<file path="config.mk">
export PLATFORM = ihp-sg13g2
export DESIGN_NAME = deco_seq_nx
export DESIGN_NICKNAME = d
export VERILOG_FILES = /design/src/rtl/deco_seq_nx.sv
export SDC_FILE = /design/constraint.sdc
export NUM_CORES = 1
export LEC_CHECK = 0
export ABC_CLOCK_PERIOD_IN_PS = 2100
export BUFFER_PORTS_ARGS = -buffer_cell sg13g2_buf_2
export CAP_MARGIN = 5
export CORE_AREA = 20 20 83 86
export DETAILED_ROUTE_END_ITERATION = 10
export DIE_AREA = 0 0 103 106
export PLACE_DENSITY = 0.35
export SLEW_MARGIN = 20
export SYNTH_ARGS = -nofsm -noshare
export SYNTH_HDL_FRONTEND = slang
export SYNTH_SLANG_ARGS = --single-unit
export TNS_END_PERCENT = 20
</file>
<file path="constraint.sdc">
create_clock -name clk -period 2.1 [get_ports clk]
set_input_delay 0 -clock clk [delete_from_list [all_inputs] [get_ports clk]]
set_output_delay 0 -clock clk [all_outputs]
set_load 0.01 [all_outputs]
</file>
<file path="src/rtl/deco_seq_nx.sv">
// deco_seq_nx: registered binary-to-one-hot decoder with a free-running T-state sequencer
// (stall/hold, programmable wrap point, wrap pulse).
module deco_seq_nx #(
  parameter int SEL_W = 2
) (
  input  logic                     clk,
  input  logic                     rst_n,
  input  logic                     en,
  input  logic                     mode,
  input  logic [SEL_W-1:0]         select,
  input  logic                     load,
  input  logic [SEL_W-1:0]         last,
  input  logic                     stall,
  output logic [(1<<SEL_W)-1:0]    decoded_op,
  output logic [SEL_W-1:0]         cur_idx,
  output logic                     valid,
  output logic                     wrap
);
  localparam int OUT_W = 1 << SEL_W;
  typedef enum logic [1:0] {IDLE, DIRECT, RUN, HOLD} state_t;
  state_t state, state_nxt;
  logic load_hit, at_last, wrap_nxt;
  logic [SEL_W-1:0] idx_nxt;
  assign load_hit = en && mode && load;
  assign at_last  = cur_idx == last;
  always_ff @(posedge clk or negedge rst_n)
    if (!rst_n) begin
      state      <= IDLE;
      cur_idx    <= '0;
      decoded_op <= '0;
      valid      <= 1'b0;
      wrap       <= 1'b0;
    end else begin
      state      <= state_nxt;
      cur_idx    <= idx_nxt;
      decoded_op <= (state_nxt != IDLE) ? OUT_W'(1) << idx_nxt : '0;
      valid      <= state_nxt != IDLE;
      wrap       <= wrap_nxt;
    end
  always_comb
    state_nxt = !en ? IDLE :
                load_hit ? RUN :
                !mode ? DIRECT :
                (state == RUN || state == HOLD) ? (stall ? HOLD : RUN) : IDLE;
  // RUN without load_hit means an advance from RUN/HOLD; only that path may pulse wrap
  always_comb begin
    idx_nxt  = (state_nxt == IDLE) ? '0 :
               (state_nxt == DIRECT || load_hit) ? select :
               (state_nxt == HOLD) ? cur_idx :
               at_last ? '0 : SEL_W'(cur_idx + 1'b1);
    wrap_nxt = state_nxt == RUN && !load_hit && at_last;
  end
endmodule
</file>
==> results of run 1 <==
[cells in the final DEF, fill, tap and decap left out, drive strengths merged, types with 2 or more instances in the layout]
master	instances
dlygate4sd3	2
and2	3
nand2b	2
buf	21
o21ai	2
dfrbpq	9
nand3	2
nor3	2
nor2b	3
inv	2
mux2	2
xnor2	2
a21oi	3
[path summary, 6_finish.rpt]
| check | startpoint | end | cells after the start |
|---|---|---|---|
| max | cur_idx[0] | decoded_op[1] | 5 |
| min | mode | state[1] | 2 |
| max reg2reg | cur_idx[0] | decoded_op[1] | 5 |
| min reg2reg | state[1] | wrap | 2 |
| max in group asynchronous | rst_n | decoded_op[0] | 3 |
| min in group asynchronous | rst_n | state[1] | 2 |
[routing by layer]
| metal | global-route usage, % | vias up | part of all wire [%] |
|---|---|---|---|
| Metal1 | - | 192 | - |
| Metal2 | 5.10 | 162 | 50 |
| Metal3 | 3.88 | 2 | 48 |
| Metal4 | 0 | 0 | 1.3 |
| Metal5 | 0 | - | 0 |
[cells by family after synthesis]
family,Yosys count
flops,9
mux,2
buf+inv,1
simple gates,19
compound gates,6
xor+xnor,2
[cell type report]
cell class	instances	area, um2	area share, %
sequential	9	441	43.9
inverter	1	5.44	0.542
clock inverter	1	5.44	0.542
timing repair buffer	20	194	19.3
multi-input combinational	29	332	33.0
clock buffer	3	27.2	2.71
[registers in the layout, indices dropped and copies added (netlist names)]
name,count
cur_idx,2
decoded_op,4
state,1
valid,1
wrap,1
[power groups by stage]
stage	clock [uW]	sequential, uW	combinational, uW
2_1_floorplan	0	252	24.6
3_3_place_gp	0	250	49.8
3_5_place_dp	0	251	48.6
4_1_cts	69.5	247	50.0
5_1_grt	79.9	247	55.6
6_report	66.4	247	49.7
[through the flow]
step	cells	power, uW
floorplan	39	277
global placement	57	300
detailed placement	57	299
CTS	62	367
global route	63	383
finish	63	363
[what timing repair did]
action                                 CTS  global route
endpoints found under the hold margin    1             1
hold buffers                             1             1
setup endpoints to repair                0             0
==> impl_metrics.tcl, run 1 <==
set metrics [dict create \
    clk_latency_ns 0.15 \
    worstPathRequired_ns 2.12 \
    max_clock_freq_ghz 0.942 \
    avgViaCountPerCell 5.65 \
    yosys.area.top_type "sg13g2_dfrbpq_1" \
    synth_warnings 1 \
    cts-root-buf "sg13g2_buf_2" \
    cts_num_sinks 9 \
    rsz0062_at_grt "false" \
    antenna_found_initial 0 \
    power_density_nw_per_um2 361 \
    metal4_length_um 21 \
    top_cells_by_area_synth "sg13g2_dfrbpq_1 (57%), sg13g2_xnor2_1 (3.7%), sg13g2_and2_1 (3.5%)" \
    clk_path_buf_depth 2 \
    cp_max_fanout 5 \
    num_antenna_cells 0 \
    well_tap_count 0 \
    swShare_pct 17.8 \
    drc 0 \
    comb_power_share_pct 13.7 \
    worstMarginPinSlew_ns 0.227 \
    num_rows 16 \
    metal3RoutedLength_um 768 \
    first_pass_grt_wire_length_mm 2.50 \
    std_cell_core_area_um2 3770 \
    tritoncts.num_buffers 3 \
    crit_path_cell_trace "xnor2_1, a21oi_2, o21ai_1, a22oi_1, nor4_2" \
    synthSimpleGateAreaFrac_pct 26.1 \
    pre_cts_slack_ns 1.06 \
    power_report.internal_total_uw 298 \
    synthDominantCellAreaShare_pct 56.6 \
    drive_gt1_share_pct 39.7 \
    cpLargestDelayFamily "compound AO/OA/AOI/OAI gates" \
    yosys-mux-area-fraction_pct 4.90 \
    dominantRegCellSynth "sg13g2_dfrbpq_1" \
    worst-r2r-setup-slack_ns 1.04 \
    die_height_um 106 \
    timing.final.max_slew_violations 0 \
    dr.first_iter.drc_count 7 \
    fin_worst_skew_ns 0.000398 \
    setup_viol_count_final 0 \
    routabilityCongestion 0.520 \
    h_tree_lvls 1 \
    synth_commonest_cells "sg13g2_dfrbpq_1 (9), sg13g2_and2_1 (3)" \
    ys_ff_latch 9 \
    grt_pass1_vias 392 \
    tns_ns 0 \
    fin_hold_ws_ns 0.0173 \
    detail_route.wirelength_mm 1.59 \
    place_area_um2 940 \
    cts_setup_buffers 0 \
    finalInstanceArea_um2 1010 \
    num-fill-cells 274 \
    synthesized_area_fraction_occupied_by_ao_oa_aoi_and_oai_cells_pct 7.92 \
    hold_violations 0 \
    layout_worst_path_cycle_share_pct 50.6 \
    grt_overflow 0 \
    synthMostInstantiatedCell "sg13g2_dfrbpq_1" \
    worst_hold_path_type "in -> reg" \
    syn_inst 39 \
    timing.critical_path.slowest_stage_cell "sg13g2_dfrbpq_1" \
    port_buffers 17 \
    drv_fanout 0 \
    synth-seq-area-share_pct 56.6 \
    metal2_length_um 802 \
    path_class "reg -> reg" \
    cts_tree "done" \
    ys_types 23 \
    sequentialPowerShare_pct 68.0 \
    irDropWorstVdd_uv 705 \
    crit_path_end_kind "flip-flop" \
    die_area_um2 10900 \
    area_delta_synth_final_pct 29.1 \
    finalWorstSetupSlack_ns 1.04 \
    fin_nets 74 \
    synth-xor-area-share_pct 3.73 \
    global_route.usage.total_pct 2.21 \
    first_pass_iteration_count_of_the_detailed_router 2 \
    pin_count 18 \
    netlist_area_um2 778 \
    static-leakage-power_uw 0.175 \
    syn_avg_cell_area_um2 20.0 \
    fin_crit_ns 1.06 \
    worstPathArrival_ns 1.08 \
    post_drt_wl_per_cell_um 25.3 \
    netSwitchingPower_uw 64.8 \
    combinational_family_with_the_most_area_after_synthesis "simple AND/OR/NAND/NOR gates" \
    power.share.clock_pct 18.3 \
    status "completed" \
    worst_setup_hold_path_clk_slew_ns 0.05 \
    cp_slowest_stage_delay_ns 0.25 \
    max-slew-margin-rel_pct 90.9 \
    via_count 356 \
    post-route-util_pct 26.6 \
    largest_net_degree_at_the_start_of_global_routing 9 \
    cap_violations 0 \
    initial_core_utilization_pct 20.6 \
    cp_num_buf_inv 0 \
    synth_fp_nets 49 \
    drt.antenna.violating_nets 0 \
    die_width_um 103 \
    element_type_at_the_critical_path_start "flip-flop" \
    cts_resized 0 \
]
(Power assumes the default switching activity.)
==> run 2, diff against run 1 <==
--- a/config.mk
+++ b/config.mk
@@ -5,13 +5,14 @@
 export SDC_FILE = /design/constraint.sdc
 export NUM_CORES = 1
 export LEC_CHECK = 0
-export ABC_CLOCK_PERIOD_IN_PS = 2100
+export ABC_AREA = 1
+export ABC_CLOCK_PERIOD_IN_PS = 1080
 export BUFFER_PORTS_ARGS = -buffer_cell sg13g2_buf_2
 export CAP_MARGIN = 5
 export CORE_AREA = 20 20 83 86
 export DETAILED_ROUTE_END_ITERATION = 10
 export DIE_AREA = 0 0 103 106
-export PLACE_DENSITY = 0.35
+export PLACE_DENSITY = 0.36
 export SLEW_MARGIN = 20
 export SYNTH_ARGS = -nofsm -noshare
 export SYNTH_HDL_FRONTEND = slang
==> constraint.sdc (replaced) <==
create_clock -name clk -period 1.08 [get_ports clk]
set_input_delay 0 -clock clk [delete_from_list [all_inputs] [get_ports clk]]
set_output_delay 0 -clock clk [all_outputs]
set_load 0.01 [all_outputs]
==> run 2 against run 1 <==
  * Maximum frequency increased by 19%
  * Flip-flop and latch count is the same
  * Design area increased by 6.0%
  * Critical path type unchanged
  * Combinational power is 130% higher
  * Synthesized area grew 7.7%
  * Hold slack worse by 0.0024 ns
  * Sequential share of layout area is 2.5 points lower
  * Cell count up 25%
  * Non-clock buffer count unchanged
==> impl_metrics.tcl, run 2 <==
set metrics [dict create \
    timing.final.max_slew_violations 0 \
    layout_common_cells "sg13g2_buf_2 (20), sg13g2_inv_1 (11), sg13g2_nand2_1 (9), sg13g2_dfrbpq_1 (9), sg13g2_nand2_2 (7)" \
    worstMarginPinSlew_ns 0.225 \
    rsz0062_at_grt "false" \
    worstPathArrival_ns 0.92 \
    clk_latency_ns 0.16 \
    ys_ff_latch 9 \
    grt.metal3_usage_pct 3.85 \
    grt_use_metal4_pct 0 \
    routabilityCongestion 0.478 \
    swShare_pct 19.4 \
    synthDominantCellAreaShare_pct 52.6 \
    cp_max_fanout 4 \
    power.share.clock_pct 17.6 \
    num-fill-cells 283 \
    syn_avg_cell_area_um2 15.2 \
    die_width_um 103 \
    crit_path_end_kind "flip-flop" \
    cts_resized 0 \
    finalWorstSetupSlack_ns 0.190 \
    largest_net_degree_at_the_start_of_global_routing 9 \
    irDropWorstVdd_uv 2670 \
    largest_register_ff_count 4 \
    worst_hold_path_type "in -> reg" \
    post_drt_wl_per_cell_um 20.3 \
    num_antenna_cells 0 \
    worstPathRequired_ns 1.11 \
    area_delta_synth_final_pct 27.1 \
    grt-busiest-layer "Metal2" \
    yosys.area.top_type "sg13g2_dfrbpq_1" \
    dominantRegCellSynth "sg13g2_dfrbpq_1" \
    max_clock_freq_ghz 1.12 \
    sequentialPowerShare_pct 66.8 \
    cts_num_sinks 9 \
    drv_fanout 0 \
    synth_fp_nets 65 \
    detail_route.wirelength_mm 1.60 \
    status "completed" \
    top_cells_by_area_synth "sg13g2_dfrbpq_1 (53%), sg13g2_nand2_2 (9.1%), sg13g2_nand2_1 (7.8%)" \
    die_area_um2 10900 \
    comb_power_share_pct 15.6 \
    std_cell_core_area_um2 3770 \
    netlist_area_um2 838 \
    netSwitchingPower_uw 141 \
    tns_ns 0 \
    pre_cts_slack_ns 0.201 \
    first_pass_grt_wire_length_mm 2.74 \
    p_total_uw 728 \
    drt.antenna.violating_nets 0 \
    power_density_nw_per_um2 684 \
    fin_hold_ws_ns 0.0149 \
    pin_count 18 \
    syn_inst 55 \
    largest_reg_by_ff_count "decoded_op" \
    fin_nets 90 \
    grt_pass1_vias 425 \
    well_tap_count 0 \
    layout_top_registers "decoded_op (4), cur_idx (2)" \
    worst_setup_hold_path_clk_slew_ns 0.06 \
    clk_path_buf_depth 2 \
    leading_cell_type_in_the_layout_fill_and_taps_excluded "sg13g2_buf_2" \
    grtUsagemetal2_pct 6.11 \
    fin_worst_skew_ns 0.00777 \
    avgViaCountPerCell 4.78 \
    hold_violations 0 \
    cap_violations 0 \
    drc 0 \
    synth-seq-area-share_pct 52.6 \
    via_count 378 \
    max-slew-margin-rel_pct 91.0 \
    tritoncts.num_buffers 3 \
    port_buffers 17 \
    antenna_found_initial 0 \
    num_rows 16 \
    global_route.usage.total_pct 2.41 \
    dr.first_iter.drc_count 9 \
    h_tree_lvls 1 \
    die_height_um 106 \
    grt_overflow 0 \
    first_pass_iteration_count_of_the_detailed_router 2 \
    synth_commonest_cells "sg13g2_inv_1 (10), sg13g2_dfrbpq_1 (9), sg13g2_nand2_1 (9), sg13g2_nand2_2 (7), sg13g2_nor2_1 (6)" \
    cts_tree "done" \
    fin_crit_ns 0.890 \
    static-leakage-power_uw 0.168 \
    initial_core_utilization_pct 22.2 \
    path_class "reg -> reg" \
    ys_types 14 \
    drive_gt1_share_pct 39.2 \
    cts-root-buf "sg13g2_buf_2" \
    setup_viol_count_final 0 \
    power_report.internal_total_uw 587 \
    element_type_at_the_critical_path_start "flip-flop" \
    synth_warnings 1 \
    synthMostInstantiatedCell "sg13g2_inv_1" \
    layout_worst_path_cycle_share_pct 82.4 \
    post-dp-hpwl_mm 1.35 \
]
run 2: worst paths after layout:
path	from	end	slack [ns]	cells past startpoint
setup reg to reg	cur_idx[0]	decoded_op[0]	0.19	7
setup / recovery	cur_idx[0]	decoded_op[0]	0.19	7
min in group asynchronous	rst_n	decoded_op[0]	0.37	2
max in group asynchronous	rst_n	state[1]	0.42	3
hold reg to reg	state[1]	state[1]	0.31	2
hold / removal	en	state[1]	0.01	3
run 2: metal layers:
metal / vias to the layer above / wire length, um
Metal5: - / 0
Metal4: 0 / 0
Metal3: 0 / 675
Metal2: 158 / 925
Metal1: 220 / -
run 2: final cells by class:
class	count	area, um2	area share [%]
repair buffers	20	194	18.2
clock buffers	3	27.2	2.56
clock inverters	1	5.44	0.511
inverters	11	65.3	6.13
multi-input cells	35	332	31.2
flip-flops and latches	9	441	41.4
run 2: cell families after synthesis:
logic type / count (synthesis) / share of synthesized area (%)
AND/OR/NAND/NOR: 27 / 29.0
AO/OA/AOI/OAI: 6 / 7.14
buffers and inverters: 11 / 7.79
flip-flops: 9 / 52.6
XOR/XNOR: 2 / 3.46
run 2: power groups by stage:
| stage | combinational, uW | sequential (uW) | clock [uW] |
|---|---|---|---|
| CTS | 116 | 487 | 133 |
| global placement | 114 | 494 | 0 |
| floorplan | 60.0 | 498 | 0 |
| global route | 132 | 488 | 150 |
| finish | 114 | 487 | 128 |
| detailed placement | 113 | 494 | 0 |
run 2: worst max-delay path, stage by stage, from the launching register on:
cell,delay (ns)
sg13g2_dfrbpq_1,0.23
sg13g2_xnor2_1,0.12
sg13g2_nand2_2,0.09
sg13g2_nand2_1,0.06
sg13g2_a21oi_1,0.07
sg13g2_nor2_1,0.08
sg13g2_nor2b_2,0.05
sg13g2_nor2_1,0.05
run 2: timing repair:
action | in CTS | in global routing
hold endpoints to repair | 1 | 1
hold buffers | 1 | 1
setup buffers | 0 | 0
run 2: stage by stage:
step	area (um2)	util [%]	instances
2_1_floorplan	838	-	55
6_report	1070	28.2	79
3_3_place_gp	1000	26.5	73
3_5_place_dp	1000	26.5	73
5_1_grt	1070	28.2	79
4_1_cts	1050	27.8	78
==> run 3, diff against run 2 <==
--- a/config.mk
+++ b/config.mk
@@ -6,13 +6,13 @@
 export NUM_CORES = 1
 export LEC_CHECK = 0
 export ABC_AREA = 1
-export ABC_CLOCK_PERIOD_IN_PS = 1080
+export ABC_CLOCK_PERIOD_IN_PS = 800
 export BUFFER_PORTS_ARGS = -buffer_cell sg13g2_buf_2
 export CAP_MARGIN = 5
 export CORE_AREA = 20 20 83 86
 export DETAILED_ROUTE_END_ITERATION = 10
 export DIE_AREA = 0 0 103 106
-export PLACE_DENSITY = 0.36
+export PLACE_DENSITY = 0.38
 export SLEW_MARGIN = 20
 export SYNTH_ARGS = -nofsm -noshare
 export SYNTH_HDL_FRONTEND = slang
==> constraint.sdc (replaced) <==
create_clock -name clk -period 0.8 [get_ports clk]
set_input_delay 0 -clock clk [delete_from_list [all_inputs] [get_ports clk]]
set_output_delay 0 -clock clk [all_outputs]
set_load 0.01 [all_outputs]
==> run 3 against run 2 <==
  * The run now ends with negative setup slack unresolved
  * Critical path depth grew 1
  * Total power up 38%
  * Routed wire length is 3.3% higher
  * Hold slack worse by 0.0076 ns
  * Die area unchanged
  * Sequential share of layout area is 1.9 points lower
  * Clock skew is 0.0041 ns lower
  * Global-route usage up 0.067 points
  * Clock power rose by 31%
==> impl_metrics.tcl, run 3 (synthesized netlist as in run 2, its figures left out) <==
set metrics [dict create \
    status "finished, violations left" \
    failed_checks "negative setup slack" \
    area_delta_synth_final_pct 34.4 \
    r2r.worst_path.cells 8 \
    clk_path_buf_depth 2 \
    die_area_um2 10900 \
    die_height_um 106 \
    timing.critical_path.slowest_stage_cell "sg13g2_dfrbpq_1" \
    setup_viol_count_final 6 \
    cp_slowest_stage_delay_ns 0.20 \
    drive_gt1_share_pct 47.1 \
    layout_worst_path_cycle_share_pct 110 \
    dr.first_iter.drc_count 5 \
    initial_core_utilization_pct 22.2 \
    fin_crit_ns 0.882 \
    pre_cts_slack_ns -0.0711 \
    cts-root-buf "sg13g2_buf_2" \
    tritoncts.num_buffers 3 \
    static-leakage-power_uw 0.166 \
    grt_pass1_vias 451 \
    worst_hold_path.num_cells 3 \
    pin_count 18 \
    largest_register_ff_count 4 \
    first_pass_grt_wire_length_mm 2.84 \
    drv_fanout 0 \
    antenna_found_initial 0 \
    num-fill-cells 278 \
    timing.final.max_slew_violations 0 \
    first_pass_iteration_count_of_the_detailed_router 3 \
    hold_violations 0 \
    grt_overflow 0 \
    power_density_nw_per_um2 891 \
    worstPathRequired_ns 0.83 \
    drc 0 \
    cap_violations 0 \
    path_class "reg -> reg" \
    worst_hold_path_type "in -> reg" \
    largest_net_degree_at_the_start_of_global_routing 7 \
    worstPathArrival_ns 0.91 \
    element_type_at_the_critical_path_start "flip-flop" \
    rsz0062_at_grt "true" \
    grtUsagemetal2_pct 6.48 \
    max-slew-margin-rel_pct 94.0 \
    num_antenna_cells 0 \
    fin_nets 96 \
    crit_path_cell_trace "nand2_2, nor3_2, nor2_2, nand2_1, nand2_1, nor2_2, nor2b_2, nor2_2" \
    global_route.usage.total_pct 2.48 \
    port_buffers 17 \
    finalWorstSetupSlack_ns -0.0816 \
    cts_setup_buffers 0 \
    num_rows 16 \
    std_cell_core_area_um2 3770 \
    cts_tree "done" \
    crit_path_end_kind "flip-flop" \
    critPathMostFrequentCell "sg13g2_nor2_2" \
    worst_setup_hold_path_clk_slew_ns 0.05 \
    cp_max_fanout 3 \
    post-dp-hpwl_mm 1.40 \
    layout_top_registers "decoded_op (4), cur_idx (2)" \
    largest_reg_by_ff_count "decoded_op" \
    layout_common_cells "sg13g2_buf_2 (20), sg13g2_inv_1 (10), sg13g2_nand2_2 (9), sg13g2_buf_1 (8)" \
    post-route-util_pct 29.9 \
    post_drt_wl_per_cell_um 19.4 \
    max_clock_freq_ghz 1.13 \
    die_width_um 103 \
    grt.metal3_usage_pct 3.82 \
    well_tap_count 0 \
    drt.antenna.violating_nets 0 \
    avgViaCountPerCell 4.40 \
    routabilityCongestion 0.464 \
    fin_worst_skew_ns 0.00364 \
    grt-busiest-layer "Metal2" \
    worstMarginPinSlew_ns 0.150 \
    clk_latency_ns 0.15 \
    leading_cell_type_in_the_layout_fill_and_taps_excluded "sg13g2_buf_2" \
    via_count 374 \
    cts_num_sinks 9 \
    detail_route.wirelength_mm 1.65 \
    irDropWorstVdd_uv 2480 \
    h_tree_lvls 1 \
    grt_use_metal4_pct 0 \
]
-- run 3: cell count changes in the layout (fill, tap and decap cells not counted), moves of 2 or more --
cell	before	now
sg13g2_nand2_1	9	7
sg13g2_dfrbpq_2	0	2
sg13g2_nand2_2	7	9
sg13g2_buf_1	1	8
sg13g2_nor2_1	6	2
sg13g2_nor2_2	0	4
sg13g2_dfrbpq_1	9	7
-- run 3: what timing repair did --
item	4_1_cts	5_1_grt
hold buffers	1	0
setup endpoints to repair	6	7
resized for setup	4	4
pin swaps	3	2
hold endpoints to repair	1	0
-- run 3: path summary, 6_finish.rpt --
| check | start | endpoint | slack, ns |
|---|---|---|---|
| setup / recovery | state[1] | decoded_op[1] | -0.08 |
| hold reg to reg | state[1] | state[1] | 0.31 |
| min in group asynchronous | rst_n | cur_idx[1] | 0.06 |
| setup reg to reg | state[1] | decoded_op[1] | -0.08 |
| hold / removal | en | state[1] | 0.007 |
| max in group asynchronous | rst_n | decoded_op[2] | 0.54 |
-- run 3: area by class of cell --
cell class	instances	area, um2	share of cell area, %
timing repair buffer	26	229	20.3
inverter	11	67.1	5.96
clock inverter	1	5.44	0.483
multi-input combinational	35	354	31.4
clock buffer	3	27.2	2.42
sequential	9	445	39.5
-- run 3: per-stage QoR --
stage	total power (uW)	cells	hold WS (ns)	area (um2)	setup TNS [ns]
floorplan	755	55	0.0607	840	0
global placement	836	80	0.147	1050	-0.221
detailed placement	835	80	0.147	1050	-0.207
CTS	1010	85	0.00279	1110	-0.230
global route	1060	85	0.00624	1130	-0.916
finish	1000	85	0.00729	1130	-0.340
-- run 3: routing by layer --
layer | wire, um | up-vias
Metal3 | 708 | 0
Metal2 | 943 | 141
Metal5 | 0 | -
Metal1 | - | 233
Metal4 | 0 | 0
-- run 3: power breakdown --
group	switching [uW]	internal, uW	total [uW]
Sequential	8.11	649	657
Clock	89.6	78.0	168
Combinational	99.0	79.9	179
Total	197	807	1000
-- run 3: worst max-delay path, delay by kind of cell, from the launching register on --
kind,cells,cell delay [ns]
DFF,1,0.20
and+or+nand+nor,8,0.57
